===== config.mk =====
export PLATFORM = asap7
export DESIGN_NAME = ex_muldiv
export DESIGN_NICKNAME = d
export VERILOG_FILES = /design/src/rtl/muldiv_pkg.sv /design/src/rtl/muldiv_divstep.sv /design/src/rtl/ex_muldiv.sv
export SDC_FILE = /design/constraint.sdc
export NUM_CORES = 1
export LEC_CHECK = 0
export BUFFER_PORTS_ARGS = -buffer_cell BUFx2_ASAP7_75t_R
export CORE_ASPECT_RATIO = 1.1
export CORE_UTILIZATION = 50
export CORNER = BC
export DETAILED_ROUTE_END_ITERATION = 6
export PLACE_DENSITY_LB_ADDON = 0.2
export SETUP_SLACK_MARGIN = 2.0
export SYNTH_ARGS = -nofsm -noshare
export SYNTH_HDL_FRONTEND = slang
export SYNTH_HIERARCHICAL = 1
export SYNTH_MINIMUM_KEEP_SIZE = 0
export SYNTH_SLANG_ARGS = --single-unit

===== constraint.sdc =====
# times in ps, capacitances in fF
create_clock -name clk -period 510 [get_ports clk]
set_input_delay 102 -clock clk [delete_from_list [all_inputs] [get_ports clk]]
set_output_delay 102 -clock clk [all_outputs]
set_load 2 [all_outputs]

===== src/rtl/muldiv_pkg.sv =====
// Shared encodings for the iterative multiply/divide unit.
// Holds op codes, FSM state codes, the divide-by-zero quotient and an op-class helper.
package muldiv_pkg;

    localparam int MD_XLEN = 32;

    localparam logic [2:0] MD_MUL   = 3'b000;
    localparam logic [2:0] MD_MULH  = 3'b001;
    localparam logic [2:0] MD_MULHU = 3'b010;
    localparam logic [2:0] MD_DIV   = 3'b011;
    localparam logic [2:0] MD_DIVU  = 3'b100;
    localparam logic [2:0] MD_REM   = 3'b101;
    localparam logic [2:0] MD_REMU  = 3'b110;

    localparam logic [2:0] ST_IDLE = 3'd0;
    localparam logic [2:0] ST_PREP = 3'd1;
    localparam logic [2:0] ST_CALC = 3'd2;
    localparam logic [2:0] ST_FIX  = 3'd3;
    localparam logic [2:0] ST_DONE = 3'd4;

    localparam logic [MD_XLEN-1:0] DIV_ZERO_Q = '1;

    // 3'b111 is folded into the multiply class (behaves as MUL).
    function automatic logic is_mul(input logic [2:0] op);
        return (op == MD_MUL) || (op == MD_MULH) ||
               (op == MD_MULHU) || (op == 3'b111);
    endfunction

    function automatic logic is_signed_op(input logic [2:0] op);
        return (op == MD_MULH) || (op == MD_DIV) || (op == MD_REM);
    endfunction

endpackage


===== src/rtl/muldiv_divstep.sv =====
// One restoring-division step: shift in the next dividend bit, try to subtract.
// Ports: i_rem (partial remainder), i_msb (next dividend bit), i_divisor -> o_rem, o_qbit.
module muldiv_divstep #(
    parameter int XLEN = 32
) (
    input  logic [XLEN-1:0] i_rem,
    input  logic            i_msb,
    input  logic [XLEN-1:0] i_divisor,
    output logic [XLEN-1:0] o_rem,
    output logic            o_qbit
);

    logic [XLEN:0] w_shift;
    logic [XLEN:0] w_diff;

    assign w_shift = {i_rem, i_msb};
    assign w_diff  = w_shift - {1'b0, i_divisor};
    // Remainder stays below the divisor, so a clear top bit means no borrow.
    assign o_qbit  = ~w_diff[XLEN];
    assign o_rem   = o_qbit ? w_diff[XLEN-1:0] : w_shift[XLEN-1:0];

endmodule


===== src/rtl/ex_muldiv.sv =====
// Execute-stage iterative multiply/divide unit: IDLE->PREP->CALC->FIX->DONE.
// Ports: clk, rst (sync, active-high), start/op/a/b/rd_in request, flush squash;
// busy to hazard logic, done pulse with result/rd_out for bypass and writeback.
// Optional macro MULDIV_FAST_MUL_EN: multiplies use a one-shot product, skipping CALC.
module ex_muldiv
    import muldiv_pkg::*;
#(
    parameter int XLEN      = MD_XLEN,
    parameter int ADDR_SIZE = 5
) (
    input  logic                 clk,
    input  logic                 rst,
    input  logic                 start,
    input  logic [2:0]           op,
    input  logic [XLEN-1:0]      a,
    input  logic [XLEN-1:0]      b,
    input  logic [ADDR_SIZE-1:0] rd_in,
    input  logic                 flush,
    output logic                 busy,
    output logic                 done,
    output logic [XLEN-1:0]      result,
    output logic [ADDR_SIZE-1:0] rd_out
);

    localparam int CW = $clog2(XLEN + 1);

    logic [2:0]           r_state;
    logic [2:0]           r_op;
    logic [XLEN-1:0]      r_a;
    logic [XLEN-1:0]      r_b;
    logic [ADDR_SIZE-1:0] r_rd;
    logic [XLEN-1:0]      r_opb;
    logic [2*XLEN-1:0]    r_acc;
    logic [XLEN-1:0]      r_rem;
    logic [CW-1:0]        r_cnt;
    logic                 r_neg;
    logic                 r_rneg;
    logic                 r_bzero;
    logic [XLEN-1:0]      r_result;
    logic [ADDR_SIZE-1:0] r_rd_out;

    logic              w_mul;
    logic              w_sa;
    logic              w_sb;
    logic [XLEN-1:0]   w_ma;
    logic [XLEN-1:0]   w_mb;
    logic [XLEN:0]     w_sum;
    logic [XLEN-1:0]   w_drem;
    logic              w_qbit;
    logic [2*XLEN-1:0] w_prod;
    logic [XLEN-1:0]   w_quot;
    logic [XLEN-1:0]   w_remv;
    logic [XLEN-1:0]   w_fix;
    logic [CW-1:0]     w_cnt_nxt;

    assign w_mul = is_mul(r_op);
    assign w_sa  = r_a[XLEN-1] & is_signed_op(r_op);
    assign w_sb  = r_b[XLEN-1] & is_signed_op(r_op);
    assign w_ma  = w_sa ? -r_a : r_a;
    assign w_mb  = w_sb ? -r_b : r_b;

    // Shift-add: acc = {partial high, remaining multiplier bits}.
    assign w_sum = {1'b0, r_acc[2*XLEN-1:XLEN]} +
                   (r_acc[0] ? {1'b0, r_opb} : '0);

    // Division reuses acc low half: dividend bits shift out, quotient bits shift in.
    muldiv_divstep #(.XLEN(XLEN)) u_divstep (
        .i_rem     (r_rem),
        .i_msb     (r_acc[XLEN-1]),
        .i_divisor (r_opb),
        .o_rem     (w_drem),
        .o_qbit    (w_qbit)
    );

    assign w_cnt_nxt = r_cnt - 1'b1;
    assign w_prod    = r_neg ? -r_acc : r_acc;
    assign w_quot    = r_neg ? -r_acc[XLEN-1:0] : r_acc[XLEN-1:0];
    assign w_remv    = r_rneg ? -r_rem : r_rem;

    // Zero divisor bypasses the datapath: quotient all ones, remainder = a.
    always_comb begin
        w_fix = w_prod[XLEN-1:0];
        case (r_op)
            MD_MULH, MD_MULHU: w_fix = w_prod[2*XLEN-1:XLEN];
            MD_DIV, MD_DIVU:   w_fix = r_bzero ? DIV_ZERO_Q[XLEN-1:0] : w_quot;
            MD_REM, MD_REMU:   w_fix = r_bzero ? r_a : w_remv;
            default:           w_fix = w_prod[XLEN-1:0];
        endcase
    end

`ifdef MULDIV_FAST_MUL_EN
    logic [2*XLEN-1:0] w_fprod;
    assign w_fprod = {{XLEN{1'b0}}, w_ma} * {{XLEN{1'b0}}, w_mb};
`endif

    always_ff @(posedge clk) begin
        if (rst) begin
            r_state  <= ST_IDLE;
            r_op     <= MD_MUL;
            r_a      <= '0;
            r_b      <= '0;
            r_rd     <= '0;
            r_opb    <= '0;
            r_acc    <= '0;
            r_rem    <= '0;
            r_cnt    <= '0;
            r_neg    <= 1'b0;
            r_rneg   <= 1'b0;
            r_bzero  <= 1'b0;
            r_result <= '0;
            r_rd_out <= '0;
        end else if (flush) begin
            r_state <= ST_IDLE;
        end else begin
            case (r_state)
                ST_IDLE, ST_DONE: begin
                    if (start) begin
                        r_op    <= op;
                        r_a     <= a;
                        r_b     <= b;
                        r_rd    <= rd_in;
                        r_state <= ST_PREP;
                    end else begin
                        r_state <= ST_IDLE;
                    end
                end
                ST_PREP: begin
                    r_neg   <= w_sa ^ w_sb;
                    r_rneg  <= w_sa;
                    r_bzero <= (r_b == '0);
                    r_rem   <= '0;
                    r_cnt   <= CW'(XLEN);
                    r_state <= ST_CALC;
                    if (w_mul) begin
                        r_opb <= w_ma;
                        r_acc <= {{XLEN{1'b0}}, w_mb};
`ifdef MULDIV_FAST_MUL_EN
                        r_acc   <= w_fprod;
                        r_state <= ST_FIX;
`endif
                    end else begin
                        r_opb <= w_mb;
                        r_acc <= {{XLEN{1'b0}}, w_ma};
                    end
                end
                ST_CALC: begin
                    r_cnt <= w_cnt_nxt;
                    if (w_mul) begin
                        r_acc <= {w_sum, r_acc[XLEN-1:1]};
                    end else begin
                        r_rem             <= w_drem;
                        r_acc[XLEN-1:0]   <= {r_acc[XLEN-2:0], w_qbit};
                    end
                    if (w_cnt_nxt == '0) begin
                        r_state <= ST_FIX;
                    end
                end
                ST_FIX: begin
                    r_result <= w_fix;
                    r_rd_out <= r_rd;
                    r_state  <= ST_DONE;
                end
                default: r_state <= ST_IDLE;
            endcase
        end
    end

    assign busy   = (r_state == ST_PREP) || (r_state == ST_CALC) ||
                    (r_state == ST_FIX);
    assign done   = (r_state == ST_DONE);
    assign result = r_result;
    assign rd_out = r_rd_out;

endmodule


===== asap7_excerpts/config.mk =====
# From asap7/config.mk (excerpt)
# The design's config.mk overrides what is set with ?=.
export DONT_USE_CELLS          = *x1p*_ASAP7* *xp*_ASAP7*
export DONT_USE_CELLS          += SDF* ICG*
export PLACE_DENSITY ?= 0.60
export MIN_ROUTING_LAYER       ?= M2
export MIN_CLK_ROUTING_LAYER   ?= M4
export MAX_ROUTING_LAYER       ?= M7

===== asap7_excerpts/tech.lef =====
# From asap7/lef/asap7_tech_1x_201209.lef (excerpt)
LAYER M2
  TYPE ROUTING ;
  DIRECTION HORIZONTAL ;
  WIDTH 0.018 ;
  PITCH 0.045 0.036 ;
END M2
LAYER M3
  TYPE ROUTING ;
  DIRECTION VERTICAL ;
  PITCH 0.036 ;
  WIDTH 0.018 ;
END M3
LAYER M4
  TYPE ROUTING ;
  DIRECTION HORIZONTAL ;
  PITCH 0.048 ;
  WIDTH 0.024 ;
END M4
LAYER M5
  TYPE ROUTING ;
  DIRECTION VERTICAL ;
  PITCH 0.048 ;
  WIDTH 0.024 ;
END M5
LAYER M6
  TYPE ROUTING ;
  DIRECTION HORIZONTAL ;
  PITCH 0.064 ;
  WIDTH 0.032 ;
END M6
LAYER M7
  TYPE ROUTING ;
  DIRECTION VERTICAL ;
  PITCH 0.064 ;
  WIDTH 0.032 ;
  TYPE ROUTING ;
  DIRECTION VERTICAL ;
END M7
# From asap7/lef/asap7sc7p5t_28_R_1x_220121a.lef (excerpt)
SITE asap7sc7p5t
  CLASS CORE ;
  SIZE 0.054 BY 0.270 ;
END asap7sc7p5t

===== asap7_excerpts/setRC.tcl =====
# From asap7/setRC.tcl (excerpt)
# kohm/um and fF/um, for estimates until the routed wires are extracted.
set_layer_rc -layer M2 -resistance 4.62311E-02 -capacitance 1.84542E-01
set_layer_rc -layer M3 -resistance 3.63251E-02 -capacitance 1.53955E-01
set_layer_rc -layer M4 -resistance 2.03083E-02 -capacitance 1.89434E-01
set_layer_rc -layer M5 -resistance 1.93005E-02 -capacitance 1.71593E-01
set_layer_rc -layer M6 -resistance 1.18619E-02 -capacitance 1.76146E-01
set_layer_rc -layer M7 -resistance 1.25311E-02 -capacitance 1.47030E-01
set_wire_rc -signal -resistance 3.23151E-02 -capacitance 1.73323E-01
set_wire_rc -clock -resistance 5.13971E-02 -capacitance 1.44549E-01

===== asap7_excerpts/cells.lib =====
/* An excerpt, not the whole library; the values are those that the flow read. Cells: for some kinds
   of gate, the type with the most total area after synthesis (run 1). Some cells of the worst setup
   path after layout (run 1) are included. Some of that path's arcs have their delay table, in full.
   Where several tables fit an arc's edges, the slowest sets its delay; tables that set no delay on
   this path are left out. The other tables are samples, cut to their first index points. Units and
   nominal conditions, the same in each file, are given once. Other cells, attributes and tables are
   omitted. */
/* asap7/lib/NLDM/asap7sc7p5t_AO_RVT_FF_nldm_211120.lib.gz */
library (asap7sc7p5t_AO_RVT_FF_nldm_211120) {
  delay_model : table_lookup;
  capacitive_load_unit (1,ff);
  leakage_power_unit : "1pW";
  time_unit : "1ps";
  voltage_unit : "1V";
  nom_temperature : 0;
  nom_voltage : 0.77;
  operating_conditions (PVT_0P77V_0C) {
    process : 1;
    temperature : 0;
    voltage : 0.77;
  }
  lu_table_template (delay_template_7x7_x1) {
    variable_1 : input_net_transition;
    variable_2 : total_output_net_capacitance;
  }
  cell (AO21x1_ASAP7_75t_R) {
    area : 0.08748;
    leakage_power () {
      value : 82.0151;
    }
    pin (Y) {
      direction : output;
      function : "(A1 * A2) + (B)";
    }
    pin (A1) {
      direction : input;
      capacitance : 0.620008;
    }
    pin (A2) {
      direction : input;
      capacitance : 0.634173;
    }
    pin (B) {
      direction : input;
      capacitance : 0.634463;
    }
  }
  cell (AO32x1_ASAP7_75t_R) {
    area : 0.11664;
    pin (Y) {
      direction : output;
      function : "(A1 * A2 * A3) + (B1 * B2)";
      timing () {
        related_pin : "A1";
        timing_sense : positive_unate;
        timing_type : combinational;
        when : "(A2 * A3 * !B1 * !B2)";
        cell_rise (delay_template_7x7_x1) {
          index_1 ("5, 10, 20, 40, 80, 160, 320");
          index_2 ("0.72, 1.44, 2.88, 5.76, 11.52, 23.04, 46.08");
          values ( \
            "16.596, 19.1256, 23.5153, 31.409, 46.6638, 76.8848, 137.169", \
            "17.8149, 20.3521, 24.7123, 32.6397, 47.8877, 78.1054, 138.404", \
            "20.5428, 23.0684, 27.4236, 35.3552, 50.6102, 80.8259, 141.127", \
            "24.3359, 26.8933, 31.3273, 39.372, 54.6833, 84.9112, 145.211", \
            "29.2527, 31.8132, 36.2383, 44.2058, 59.645, 90.0353, 150.392", \
            "35.3923, 38.1385, 42.5837, 50.5524, 65.8633, 96.3135, 156.877", \
            "42.7711, 45.7278, 50.4519, 58.63, 73.8436, 104.232, 165.02" \
          );
        }
      }
    }
    pin (A1) {
      direction : input;
      capacitance : 0.555933;
    }
    pin (A2) {
      direction : input;
      capacitance : 0.469737;
    }
    pin (A3) {
      direction : input;
      capacitance : 0.517448;
    }
    pin (B1) {
      direction : input;
      capacitance : 0.485909;
    }
    pin (B2) {
      direction : input;
      capacitance : 0.443089;
    }
  }
}
/* asap7/lib/NLDM/asap7sc7p5t_SIMPLE_RVT_FF_nldm_211120.lib.gz */
library (asap7sc7p5t_SIMPLE_RVT_FF_nldm_250407) {
  lu_table_template (delay_template_7x7) {
    variable_1 : input_net_transition;
    variable_2 : total_output_net_capacitance;
  }
  cell (FAx1_ASAP7_75t_R) {
    area : 0.20412;
    pin (CON) {
      direction : output;
      function : "(!A * !B) + (!A * !CI) + (!B * !CI)";
      timing () {
        related_pin : "CI";
        timing_sense : negative_unate;
        timing_type : combinational;
        when : "(!A * B)";
        cell_rise (delay_template_7x7) {
          index_1 ("5, 10, 20, 40, 80, 160, 320");
          index_2 ("0.72, 1.44, 2.88, 5.76, 11.52, 23.04, 46.08");
          values ( \
            "13.4748, 17.357, 24.9282, 39.8634, 69.5852, 128.93, 247.564", \
            "14.9002, 18.8075, 26.4331, 41.4159, 71.1427, 130.533, 249.192", \
            "17.9819, 21.8717, 29.5052, 44.5427, 74.3594, 133.754, 252.422", \
            "23.0376, 27.7676, 35.8551, 50.8996, 80.7694, 140.195, 258.893", \
            "29.8491, 36.0523, 46.5197, 63.7903, 93.7402, 153.196, 271.911", \
            "39.5308, 47.439, 60.9668, 83.2717, 119.301, 179.353, 298.026", \
            "53.6574, 63.7387, 81.1901, 110.409, 157.159, 230.078, 350.627" \
          );
        }
      }
    }
    pin (SN) {
      direction : output;
      function : "(A * B * !CI) + (A * !B * CI) + (!A * B * CI) + (!A * !B * !CI)";
    }
    pin (A) {
      direction : input;
      capacitance : 2.04328;
    }
    pin (B) {
      direction : input;
      capacitance : 2.24198;
    }
    pin (CI) {
      direction : input;
      capacitance : 1.65129;
    }
  }
  cell (XNOR2x2_ASAP7_75t_R) {
    area : 0.16038;
    cell_leakage_power : 154.365;
    leakage_power () {
      value : 154.365;
    }
    pin (Y) {
      direction : output;
      function : "(A * B) + (!A * !B)";
    }
    pin (A) {
      direction : input;
      capacitance : 1.08224;
    }
    pin (B) {
      direction : input;
      capacitance : 1.01434;
    }
  }
}
/* asap7/lib/NLDM/asap7sc7p5t_SEQ_RVT_FF_nldm_220123.lib */
library (asap7sc7p5t_SEQ_RVT_FF_nldm_220123) {
  power_lut_template (passive_power_template_7x1) {
    variable_1 : input_transition_time;
  }
  cell (DFFHQNx1_ASAP7_75t_R) {
    area : 0.2916;
    leakage_power () {
      value : 150.698;
    }
    pin (QN) {
      direction : output;
      function : "IQN";
    }
    pin (CLK) {
      direction : input;
      capacitance : 0.52201;
      internal_power () {
        when : "(!D * !QN)";
        fall_power (passive_power_template_7x1) {
          index_1 ("5, 10");
          values ( \
            "0.729938, 0.724046" \
          );
        }
      }
    }
    pin (D) {
      direction : input;
      capacitance : 0.62135;
    }
    ff (IQN,IQNN) {
      clocked_on : "CLK";
      next_state : "!D";
    }
  }
}

# Word level (Yosys, flattened, before mapping)
# Cells that the tools add are included.
# W data, S select, Z words.
[totals]
reg_bits = 249
[op_classes]
add_sub_neg = 8
n_eq_ne = 14
mux = 21
n_bitwise = 5
n_reduce_logical = 23
[ops]
columns = ["cell", "count"]
rows = [
  ["$mux W32", 13],
  ["$neg A32 Y32", 4],
  ["$pmux W64 S2", 1],
  ["$pmux W32 S3", 1],
  ["$mux W64", 1],
  ["$neg A64 Y64", 1],
  ["$pmux W32 S2", 1],
  ["$add A32 B32 Y33", 1],
  ["$sub A33 B32 Y33", 1],
  ["$logic_not A32 Y1", 1],
  ["$eq A3 B3 Y1 const B", 5],
  ["$eq A3 B2 Y1 const B", 4],
  ["$pmux W3 S4", 1],
  ["$pmux W6 S2", 1],
  ["$reduce_or A2 Y1", 5],
  ["$reduce_and A3 Y1", 3],
  ["$logic_or A1 B1 Y1", 7],
  ["$eq A3 B1 Y1 const B", 2],
  ["$logic_not A3 Y1", 2],
  ["$logic_not A6 Y1", 1],
  ["$ne A2 B2 Y1 const B", 3],
  ["$reduce_and A2 Y1", 3],
  ["$sub A6 B1 Y6 const B", 1],
  ["$mux W3", 1],
  ["other kinds (5)", 7],
]

# Longest topological paths before layout
# Gate-level depths: netlist (run 1).
[logic_depth]
depth_word = 7
depth_mapped = 17

# Hierarchy
# Netlist (run 1), hierarchy kept.
[by_module_without_submodules]
columns = ["mod", "instances", "cells_each", "area_per_inst_um2", "seq_area_each_um2"]
rows = [
  ["ex_muldiv", 1, 2348, 280.403, 72.608],
  ["muldiv_divstep", 1, 456, 50.170, 0.000],
]

# Least setup slack after synthesis (run 1)
# No wires, ideal clock.
[synth_timing]
path_type = "register to register"
start = "reg r_acc[0]"
end = "reg r_acc[57]"
arrival_time_ps = 415.5
required_ps = 500.8
slack_ps = 85.3
stages_incl_launch_ff = 17
path_buffers = 5
period_less_slack_ps = 424.7
cell_sequence = "DFFHQNx1 > BUFx6f > BUFx2 > BUFx2 > BUFx2 > BUFx2 > NOR2x1 > FAx1 > NOR3x1 > AO221x1 > NAND3x1 > AO222x2 > AOI211x1 > OR3x1 > AO221x1 > OA21x2 > AO32x1"
[synth_via]
elab_chain_cells = 4
[synth_rtl]
columns = ["element", "line_no", "text"]
rows = [
  ["start, declared", "ex_muldiv.sv:33", "logic [2*XLEN-1:0] r_acc;"],
  ["start signal, assigned", "ex_muldiv.sv:136", "r_acc <= {{XLEN{1'b0}}, w_mb};"],
  ["start signal, assigned", "ex_muldiv.sv:143", "r_acc <= {{XLEN{1'b0}}, w_ma};"],
  ["start signal, assigned", "ex_muldiv.sv:149", "r_acc <= {w_sum, r_acc[XLEN-1:1]};"],
  ["$mux W32", "ex_muldiv.sv:64", "(r_acc[0] ? {1'b0, r_opb} : '0);"],
  ["$add A32 B32 Y33", "ex_muldiv.sv:63", "assign w_sum = {1'b0, r_acc[2*XLEN-1:XLEN]} +"],
  ["$mux W32", "ex_muldiv.sv:148", "if (w_mul) begin"],
  ["$pmux W64 S2", "ex_muldiv.sv:115", "case (r_state)"],
]
# Every way passes these cells. The select of a mux whose other input is x is not followed.
# A chain may end at the register's enable or synchronous reset.

# Worst setup path after layout (run 1)
[layout_timing]
start = "reg r_acc[31]"
end = "reg r_rem[6]"
[layout_via]
elab_chain_cells = 4
[layout_rtl]
columns = ["element", "line_no", "text"]
rows = [
  ["$sub A33 B32 Y33", "muldiv_divstep.sv:17", "assign w_diff = w_shift - {1'b0, i_divisor};"],
  ["$mux W32", "muldiv_divstep.sv:20", "assign o_rem = o_qbit ? w_diff[XLEN-1:0] : w_shift[XLEN-1:0];"],
  ["via w_drem[6]", "ex_muldiv.sv:48", "logic [XLEN-1:0] w_drem;"],
  ["$mux W32", "ex_muldiv.sv:148", ""],
  ["$pmux W32 S2", "ex_muldiv.sv:115", ""],
  ["end signal, assigned", "ex_muldiv.sv:151", "r_rem <= w_drem;"],
  ["end, declared", "ex_muldiv.sv:34", "logic [XLEN-1:0] r_rem;"],
]
# The timed path passes the listed nets, and every way through them passes these cells. The select of a mux whose other input is x is not followed.

# Use of the excerpt's cells after synthesis (run 1)
[synth_cell_usage]
columns = ["cell", "count", "area_um2"]
rows = [
  ["DFFHQNx1", 249, 72.608],
  ["XNOR2x2", 203, 32.557],
  ["AO21x1", 303, 26.506],
  ["AO32x1", 57, 6.648],
  ["FAx1", 2, 0.408],
  ["types not in the excerpt (44)", 1990, 191.844],
  ["total", 2804, 330.572],
]

# Cell delays on the worst setup path of the routed design (run 1)
# Extracted parasitics: loads include the wires, and delays are computed at the effective capacitance, not at the whole load.
[layout_launch]
path_type = "register to register"
launch_clock_arrival_ps = 67.8
[layout_path_arcs]
columns = ["cell", "arc", "edge_in_out", "input_wire_delay_ps", "input_slew_ps", "load_fF", "arc_delay_ps", "t_out_ps"]
rows = [
  ["DFFHQNx1", "CLK -> QN", "rise -> fall", 0.0, 21.7, 8.81, 62.6, 130.3],
  ["INVx1", "A -> Y", "fall -> rise", 0.5, 55.1, 5.36, 32.7, 163.5],
  ["INVx1", "A -> Y", "rise -> fall", 1.1, 44.9, 1.81, 14.9, 179.4],
  ["AND2x2", "A -> Y", "fall -> fall", 0.1, 19.3, 1.88, 20.2, 199.7],
  ["FAx1", "CI -> CON", "fall -> rise", 0.2, 8.9, 2.30, 23.0, 222.9],
  ["MAJx2", "C -> Y", "rise -> rise", 0.3, 44.9, 1.49, 23.6, 246.8],
  ["OA211x2", "A2 -> Y", "rise -> rise", 0.1, 9.9, 0.84, 18.9, 265.8],
  ["OR3x1", "B -> Y", "rise -> rise", 0.1, 8.4, 2.84, 17.2, 283.1],
  ["AO21x2", "A1 -> Y", "rise -> rise", 0.5, 19.7, 4.08, 21.7, 305.3],
  ["AND4x2", "C -> Y", "rise -> rise", 0.5, 16.8, 4.07, 33.1, 338.9],
  ["NOR3x1", "B -> Y", "rise -> fall", 0.3, 20.6, 6.06, 25.8, 365.1],
  ["BUFx3", "A -> Y", "fall -> fall", 0.4, 40.0, 16.30, 31.1, 396.5],
  ["OR3x1", "B -> Y", "fall -> fall", 8.6, 42.6, 1.03, 27.5, 432.6],
  ["XNOR2x2", "B -> Y", "fall -> rise", 0.0, 11.4, 0.85, 21.2, 453.8],
  ["AO32x1", "A1 -> Y", "rise -> rise", 0.1, 7.8, 0.72, 17.2, 471.2],
  ["AND2x2", "B -> Y", "rise -> rise", 0.1, 13.6, 0.66, 15.6, 486.8],
]
[layout_path_end]
arrival_time_ps = 486.9
required_ps = 566.9
slack_ps = 80.0

==> results of run 1 <==
how the worst max path moves through the flow:
| stage | startpoint | to |
|---|---|---|
| CTS | r_acc[31] | r_rem[9] |
| floorplan | r_acc[0] | r_acc[57] |
| detailed placement | r_acc[31] | r_rem[9] |
| global placement | r_acc[31] | r_rem[9] |
| finish | r_acc[31] | r_rem[6] |
| global route | r_acc[31] | r_rem[6] |
state kept, by name (all words and copies together), names as in the netlist:
register  cells
r_opb        32
rd_out        5
r_neg         1
r_state       3
r_b          32
r_rem        32
r_bzero       1
r_rd          5
r_a          32
r_rneg        1
result       32
r_op          3
r_cnt         6
r_acc        64
critical path, cell delays in order, from the launching register on:
cell,delay [ps]
DFFHQNx1,63
INVx1,33
INVx1,15
AND2x2,20
FAx1,23
MAJx2,24
OA211x2,19
OR3x1,17
AO21x2,22
AND4x2,33
NOR3x1,26
BUFx3,31
OR3x1,27
XNOR2x2,21
AO32x1,17
AND2x2,16
logic make-up after synthesis:
group                      after synthesis  share of synthesized area (%)
xor gates and xnor gates               287                          14.02
buffers and inverters                  454                          8.098
DFF                                    249                          21.96
and+or+nand+nor                        934                          25.87
adders and majority gates               41                          1.672
AOI/OAI and AO/OA                      839                          28.38
cells in the mapped netlist (3+ instances only):
library cell / n / share of area, %
AOI211x1: 20 / 1.1
OA21x2: 77 / 2.4
AO221x1: 55 / 2.4
AND3x1: 123 / 3.3
BUFx3: 6 / 0.16
OR3x1: 98 / 2.6
MAJx2: 39 / 1.5
AO211x2: 4 / 0.28
AO21x1: 303 / 8.0
BUFx6f: 5 / 0.22
OAI22x1: 6 / 0.26
XNOR2x2: 203 / 9.8
AND4x1: 83 / 2.6
AO32x1: 57 / 2.0
INVx1: 232 / 3.1
OA211x2: 217 / 7.7
XNOR2x1: 19 / 1.0
AND2x2: 203 / 5.4
AOI221x1: 8 / 0.49
NAND2x1: 176 / 4.7
AOI21x1: 17 / 0.60
OA31x2: 8 / 0.53
OR5x1: 3 / 0.11
AND5x2: 3 / 0.26
AO31x2: 4 / 0.28
DFFHQNx1: 249 / 22
AO22x1: 5 / 0.20
NOR3x1: 8 / 0.39
AOI22x1: 4 / 0.18
OAI21x1: 44 / 1.6
OR2x2: 59 / 1.6
AND4x2: 3 / 0.11
OR4x1: 9 / 0.28
NOR2x1: 132 / 3.5
AND5x1: 30 / 1.1
BUFx2: 210 / 4.6
XOR2x2: 63 / 3.1
report_power, final:
part           switching (mW)  total, mW  internal, mW  leakage [nW]
sequential             0.0523      0.825         0.773          40.9
clock                   0.296      0.635         0.339          6.31
combinational           0.304      0.618         0.313           203
area by class of cell:
type | count | area (um2) | share of cell area (%)
multi-input cells | 2101 | 231.2 | 68.58
flip-flops and latches | 249 | 72.62 | 21.54
repair buffers | 141 | 10.79 | 3.200
inverters | 233 | 10.24 | 3.036
clock buffers | 24 | 6.138 | 1.820
well taps | 198 | 5.774 | 1.712
clock inverters | 4 | 0.3791 | 0.1124
layer usage:
layer	track usage (%)	share of wire, %
M4	3.368	11
M2	31.10	34
M5	3.066	3.5
M3	30.12	51
M6	0	0.075
M7	0	0
==> flow_metrics.tcl, run 1 <==
set metrics [dict create \
    max_cap_violations 0 \
    clock_sinks 249 \
    fp.dieW_um 26.52 \
    placed_cells 2922 \
    cp.arrival_ps 487 \
    synth_cell_types 49 \
    worstReg2RegEnd "r_rem[6]" \
    die_h_um 28.97 \
    whs_endpoint "result[28]" \
    num_io_pins 115 \
    placed_cell_area_um2 330.7 \
    dr_wl_m4_mm 1.053 \
    ant_nets 0 \
    fmax_mhz 2326 \
    worst-r2r-cell-count 15 \
    clock_latency_ps 70 \
    dp_slack_ps 92.48 \
    tightest_slew_ps 213.7 \
    detail_route.wl_per_cell_um 3.174 \
    place_hpwl_mm 7.193 \
    p_leak_nw 250.0 \
    grt_use_total_pct 14.00 \
    drive_gt1_share_pct 38.81 \
    numCtsBuffers 16 \
    synthCells 2804 \
    setup_ws_ps 80.04 \
    ctsHoldBuffers 0 \
    outcome "finished clean" \
    wl_m3_mm 4.755 \
    place_congestion 0.6467 \
    grt_pass1_wl_mm 13.43 \
    cts_tree "done" \
    hold_depth 1 \
    clkTransAtPathRegs_ps 22 \
    finalWirelength_mm 9.363 \
    cp_data_required_time_ps 567 \
    syn_avg_cell_area_um2 0.1179 \
    setup-tns-final_ps 0 \
    mostFrequentLayoutCells "AO21x1 (303), DFFHQNx1 (248), INVx1 (231)" \
    power_density_mw_per_mm2 6162 \
    seq_area_frac_synth_pct 21.96 \
    synth_warnings 33 \
    synthFlopType "DFFHQNx1" \
    die_area_um2 768.1 \
    port_buffers 114 \
    fin_skew_ps 8.308 \
    n_fill_cell 3439 \
    relSlewSlack_pct 33.23 \
    area_delta_synth_final_pct 1.998 \
    cp-end-kind "flip-flop" \
    synthArstFlopShare_pct 0 \
    synth_fp_nets 2882 \
    hold_viol_final 0 \
    peakVddDrop_uv 3097 \
    gr-total-overflow 0 \
    grt_pass1_vias 22570 \
    cts_buffer_depth 3 \
    final_common_cell "AO21x1" \
    total_power_mw 2.078 \
    root_buffer "BUFx8" \
    grt_setup_unrepaired "false" \
    cp_max_fo 19 \
    hold_class "flip-flop to flip-flop" \
    post-cts-setup-buffer-count 0 \
    row_count 99 \
    min_from "result[28]" \
    r2r_slack_ps 80 \
    route.vias.total 26750 \
    period_minus_slack_ps 430.0 \
    critPathKind "flip-flop to flip-flop" \
    route.detailed.drc 0 \
    grt_max_degree 82 \
    r2r_start "r_acc[31]" \
    fin_util_pct 51.57 \
    hold_slack_ps 48.40 \
    antenna_cells 0 \
    post_cts_resize_count 0 \
    fin_area_um2 337.2 \
    drtIter0Drc 833 \
    finalCritPeriodShare_pct 84.31 \
    final_cell_count_no_fill 2950 \
    maxSlewViolCount 0 \
    fin_nets 2820 \
    worstSetupStartpointType "flip-flop" \
    htreeDepth 1 \
    detail_route.first_pass.iterations 5 \
    syn_area_um2 330.6 \
    finalSetupViolCount 0 \
    drt-m2-wl_mm 3.220 \
    ys_ff_latch 249 \
    start_util_pct 50.56 \
    coreArea_um2 653.9 \
    vias_per_cell 9.068 \
]
Power figures use the tool's default switching activity.
==> run 2, diff against run 1 <==
==> constraint.sdc (replaced) <==
# times in ps, capacitances in fF
create_clock -name clk -period 386 [get_ports clk]
set_input_delay 77.2 -clock clk [delete_from_list [all_inputs] [get_ports clk]]
set_output_delay 77.2 -clock clk [all_outputs]
set_load 2 [all_outputs]
==> run 2 against run 1 <==
  * Fmax up 15%
  * Via count up 0.99%
  * Clock skew down 0.63 ps
  * Sequential power up 31%
  * Critical path depth down 2
  * Power up 33%
  * Global-route usage up 0.44 points
  * Final cell count up 2.4%
==> flow_metrics.tcl, run 2 (synthesis results as in run 1) <==
set metrics [dict create \
    outcome "finished clean" \
    ctsHoldBuffers 0 \
    grt_busiest_layer "M3" \
    tightest_slew_ps 179.1 \
    p_comb_share_pct 30.3 \
    crit_cells 13 \
    vias_per_cell 8.945 \
    max_cap_violations 0 \
    grt_pass1_vias 23560 \
    drtIter0Drc 828 \
    clkTransAtPathRegs_ps 18 \
    hold_depth 2 \
    crit_chain "INVx1, FAx1, MAJx2, OA211x2, OR3x1, AO21x2, AND4x2, OA21x2, BUFx6f, OR3x1, XNOR2x2, AO32x1, AND2x2" \
    fin_skew_ps 7.678 \
    period_minus_slack_ps 373.1 \
    num_io_pins 115 \
    whs_endpoint "r_b[26]" \
    port_buffers 114 \
    grt_pass1_wl_mm 13.83 \
    numCtsBuffers 16 \
    mostFrequentLayoutCells "AO21x1 (303), DFFHQNx1 (248), INVx1 (231)" \
    power.switching_mw 0.8782 \
    ant_nets 0 \
    m2_usage_pct 30.56 \
    finalWirelength_mm 9.637 \
    fmax_mhz 2681 \
    detail_route.first_pass.iterations 4 \
    sw_frac_of_total_pct 31.70 \
    area_delta_synth_final_pct 4.093 \
    coreArea_um2 653.9 \
    regMostFlops "r_acc" \
    min_from "b[26]" \
    p_leak_nw 259.5 \
    route.detailed.drc 0 \
    route.vias.total 27010 \
    fin_nets 2890 \
    cts_tree "done" \
    r2r_start "r_opb[1]" \
    fp.dieW_um 26.52 \
    finalSetupViolCount 0 \
    clock_latency_ps 70 \
    relSlewSlack_pct 44.05 \
    cp_data_required_time_ps 444 \
    n_fill_cell 3469 \
    antenna_cells 0 \
    drive_gt1_share_pct 40.40 \
    use_m4_pct 3.298 \
    crit_top_cell "OR3x1" \
    place_hpwl_mm 7.515 \
    grt_use_m3_pct 31.48 \
    cts_buffer_depth 3 \
    setup-tns-final_ps 0 \
    fin_util_pct 52.63 \
    die_h_um 28.97 \
    cp.buffers_inverters 2 \
    clock_sinks 249 \
    largest_reg_flops 64 \
    seqPwrFrac_pct 39.2 \
    row_count 99 \
    critPathKind "flip-flop to flip-flop" \
    hold_class "input port to flip-flop" \
    power_density_mw_per_mm2 8051 \
    finalCritPeriodShare_pct 96.65 \
    p_int_mw 1.892 \
    cp-end-kind "flip-flop" \
    peakVddDrop_uv 4082 \
    worstSetupStartpointType "flip-flop" \
    final_common_cell "AO21x1" \
    slowest_stage "DFFHQNx1" \
    maxSlewViolCount 0 \
    worst_path_largest_cell_delay_ps 52 \
    die_area_um2 768.1 \
    hold_viol_final 0 \
    worstReg2RegEnd "r_rem[6]" \
    gr-total-overflow 0 \
    r2r_slack_ps 13 \
    place_congestion 0.6564 \
    pwr-share-clk_pct 30.6 \
    htreeDepth 1 \
    cp_top_family "compound AO/OA/AOI/OAI gates" \
    grt_use_total_pct 14.44 \
    cp_max_fo 15 \
    detail_route.wl_per_cell_um 3.191 \
    worst-r2r-cell-count 13 \
    cp.arrival_ps 431 \
    grt_setup_unrepaired "false" \
    start_util_pct 50.56 \
    grt_max_degree 122 \
    root_buffer "BUFx8" \
]
[run 2: changes by cell type in the layout (fill, tap and decap cells not counted), sizes merged]
cell,delta
INV,+1
BUF,+68
CKINVDC,+1
[run 2: worst max-delay path by stage]
stage	startpoint	endpoint	slack, ps
2_1_floorplan	r_acc[0]	r_acc[57]	3
3_3_place_gp	r_opb[1]	r_rem[9]	14
3_5_place_dp	r_opb[1]	r_rem[9]	12
4_1_cts	r_opb[1]	r_rem[9]	13
5_1_grt	r_opb[1]	r_rem[6]	6
6_report	r_opb[1]	r_rem[6]	13
[run 2: layout make-up]
type                       count  area [um2]  share of cell area (%)
inverter                     233       10.24                   2.974
timing repair buffer         211       17.26                   5.017
clock buffer                  22       5.992                   1.741
multi-input combinational   2101       231.4                   67.24
sequential                   249       72.62                   21.11
clock inverter                 6      0.8311                  0.2415
tap                          198       5.774                   1.678
[run 2: timing repair]
item	4_1_cts	5_1_grt
setup buffers	0	0
setup endpoints to repair	0	4
gates resized for setup	0	2
[run 2: metrics by stage]
stage | instance area, um2 | setup slack [ps] | cells | total power, mW | hold slack [ps]
3_5_place_dp | 337.1 | 12.18 | 2992 | 1.940 | 46.77
2_1_floorplan | 330.8 | 2.544 | 2804 | 1.832 | 39.04
5_1_grt | 344.1 | 5.570 | 3020 | 2.821 | 24.44
4_1_cts | 344.0 | 13.14 | 3020 | 2.758 | 23.02
6_report | 344.1 | 12.94 | 3020 | 2.770 | 26.70
3_3_place_gp | 337.1 | 14.32 | 2992 | 1.935 | 46.91
[run 2: power by group through the flow]
stage	combinational (mW)	sequential [mW]	clock, mW
after global routing	0.860	1.09	0.875
after global placement	0.819	1.12	0
after floorplan	0.737	1.09	0
final	0.839	1.08	0.847
after detailed placement	0.823	1.12	0
after CTS	0.826	1.09	0.846
[run 2: metal layers]
metal,vias up,routed length [um]
M1,9876,-
M2,14830,3202
M3,2053,4923
M4,239,1043
M5,8,443
M6,6,0
M7,-,24
==> run 3, diff against run 2 <==
--- a/config.mk
+++ b/config.mk
@@ -5,12 +5,12 @@
 export SDC_FILE = /design/constraint.sdc
 export NUM_CORES = 1
 export LEC_CHECK = 0
-export BUFFER_PORTS_ARGS = -buffer_cell BUFx2_ASAP7_75t_R
+export BUFFER_PORTS_ARGS = -buffer_cell BUFx4_ASAP7_75t_R
 export CORE_ASPECT_RATIO = 1.1
 export CORE_UTILIZATION = 50
 export CORNER = BC
 export DETAILED_ROUTE_END_ITERATION = 6
-export PLACE_DENSITY_LB_ADDON = 0.2
+export PLACE_DENSITY = 0.77
 export SETUP_SLACK_MARGIN = 2.0
 export SYNTH_ARGS = -nofsm -noshare
 export SYNTH_HDL_FRONTEND = slang
==> constraint.sdc (replaced) <==
# times in ps, capacitances in fF
create_clock -name clk -period 410 [get_ports clk]
set_input_delay 82 -clock clk [delete_from_list [all_inputs] [get_ports clk]]
set_output_delay 82 -clock clk [all_outputs]
set_load 2 [all_outputs]
==> run 3 against run 2 <==
  * Sequential share of layout area is essentially flat
  * Fmax shrank 3.9%
  * Non-clock buffer count shrank 37
  * Final area barely moved
  * Largest power group unchanged
  * Critical endpoint is now r_rem[7]
==> flow_metrics.tcl, run 3 (synthesis results as in run 1) <==
set metrics [dict create \
    outcome "finished clean" \
    crit_top_cell "OR3x1" \
    drive_gt1_share_pct 39.53 \
    tightest_slew_ps 243.2 \
    finalSetupViolCount 0 \
    cts_buffer_depth 3 \
    detail_route.first_pass.iterations 4 \
    final_common_cell "AO21x1" \
    cp-end-kind "flip-flop" \
    route.detailed.drc 0 \
    fin_nets 2853 \
    clock_latency_ps 69 \
    port_buffers 114 \
    place_hpwl_mm 7.429 \
    hold_viol_final 0 \
    worstSetupStartpointType "flip-flop" \
    area_delta_synth_final_pct 4.067 \
    die_area_um2 768.1 \
    ant_nets 0 \
    drtIter0Drc 739 \
    seqPwrFrac_pct 39.4 \
    place_congestion 0.6756 \
    maxSlewViolCount 0 \
    max_cap_violations 0 \
    fmax_mhz 2577 \
    coreArea_um2 653.9 \
    cp_max_fo 15 \
    clock_sinks 249 \
    p_int_mw 1.769 \
    r2r_slack_ps 22 \
    relSlewSlack_pct 24.01 \
    cts_tree "done" \
    root_buffer "BUFx8" \
    crit_chain "INVx1, XNOR2x1, AND4x1, OA211x2, OR3x1, AO21x2, AND4x2, NOR3x1, BUFx3, OR3x1, XNOR2x2, AO32x1, AND2x2" \
    pwr-share-clk_pct 30.4 \
    power_density_mw_per_mm2 7562 \
    htreeDepth 1 \
    regMostFlops "r_acc" \
    vias_per_cell 9.080 \
    grt_max_degree 122 \
    n_fill_cell 3324 \
    grt_setup_unrepaired "false" \
    post-cts-setup-buffer-count 0 \
    peakVddDrop_uv 3678 \
    grt_use_total_pct 14.34 \
    hold_class "input port to flip-flop" \
    worst_path_largest_cell_delay_ps 50 \
    slowest_stage "DFFHQNx1" \
    numCtsBuffers 16 \
    p_comb_share_pct 30.2 \
    route.vias.total 27090 \
    ctsHoldBuffers 0 \
    start_util_pct 50.56 \
    power.switching_mw 0.8319 \
    finalCritPeriodShare_pct 94.64 \
    cp_data_required_time_ps 468 \
    period_minus_slack_ps 388.0 \
    detail_route.wl_per_cell_um 3.194 \
    fp.dieW_um 26.52 \
    setup-tns-final_ps 0 \
    num_io_pins 115 \
    p_leak_nw 258.4 \
    largest_reg_flops 64 \
    dp_slack_ps 28.25 \
    finalWirelength_mm 9.529 \
    placed_cell_area_um2 337.3 \
    cp_top_family "simple AND/OR/NAND/NOR gates" \
    post_cts_resize_count 0 \
    die_h_um 28.97 \
    total_power_mw 2.601 \
    fin_skew_ps 7.566 \
    grt_pass1_vias 23640 \
    gr-total-overflow 0 \
    setup_ws_ps 21.96 \
    cp.arrival_ps 446 \
    fin_area_um2 344.0 \
    mostFrequentLayoutCells "AO21x1 (303), DFFHQNx1 (248), INVx1 (231)" \
    hold_slack_ps 35.58 \
    cp.buffers_inverters 2 \
    clkTransAtPathRegs_ps 20 \
    antenna_cells 0 \
    critPathKind "flip-flop to flip-flop" \
    row_count 99 \
    grt_pass1_wl_mm 13.76 \
    sw_frac_of_total_pct 31.98 \
]
-- run 3: routing by layer --
metal	wire length, um	global-route usage (%)	vias to the layer above
M1	-	-	9799
M2	2948	29.78	14720
M3	4655	29.53	2264
M4	1213	3.875	290
M5	678	6.526	10
M6	3	0	4
M7	30	0.3950	-
-- run 3: worst register-to-register path: stages, from the launching register on --
cell      delay, ps
DFFHQNx1         50
INVx1            28
XNOR2x1          29
AND4x1           26
OA211x2          20
OR3x1            16
AO21x2           22
AND4x2           35
NOR3x1           35
BUFx3            33
OR3x1            31
XNOR2x2          21
AO32x1           17
AND2x2           16
-- run 3: power by group through the flow --
stage,combinational [mW],clock [mW],sequential (mW)
6_report,0.785,0.791,1.03
5_1_grt,0.803,0.814,1.03
4_1_cts,0.771,0.788,1.03
3_5_place_dp,0.768,0,1.05
3_3_place_gp,0.763,0,1.05
2_1_floorplan,0.694,0,1.03
-- run 3: final cells by class --
| class | instances | area (um2) | area share, % |
|---|---|---|---|
| Clock buffer | 20 | 5.686 | 1.653 |
| Clock inverter | 8 | 1.050 | 0.3051 |
| Inverter | 233 | 10.24 | 2.975 |
| Multi-Input combinational cell | 2101 | 231.2 | 67.22 |
| Sequential cell | 249 | 72.62 | 21.11 |
| Tap cell | 198 | 5.774 | 1.678 |
| Timing Repair Buffer | 174 | 17.41 | 5.060 |
-- run 3: worst paths after layout --
check / to / cells after the start / start
setup reg to reg: r_rem[7] / 13 / r_opb[6]
hold reg to reg: r_opb[25] / 1 / r_opb[25]
hold / removal: r_b[27] / 2 / b[27]
setup / recovery: r_rem[7] / 13 / r_opb[6]
-- run 3: through the flow --
step | util (%) | std cells
after detailed placement | 51.58 | 2955
after global placement | 51.58 | 2955
after CTS | 52.61 | 2983
after floorplan | - | 2804
after global routing | 52.61 | 2983
final | 52.61 | 2983
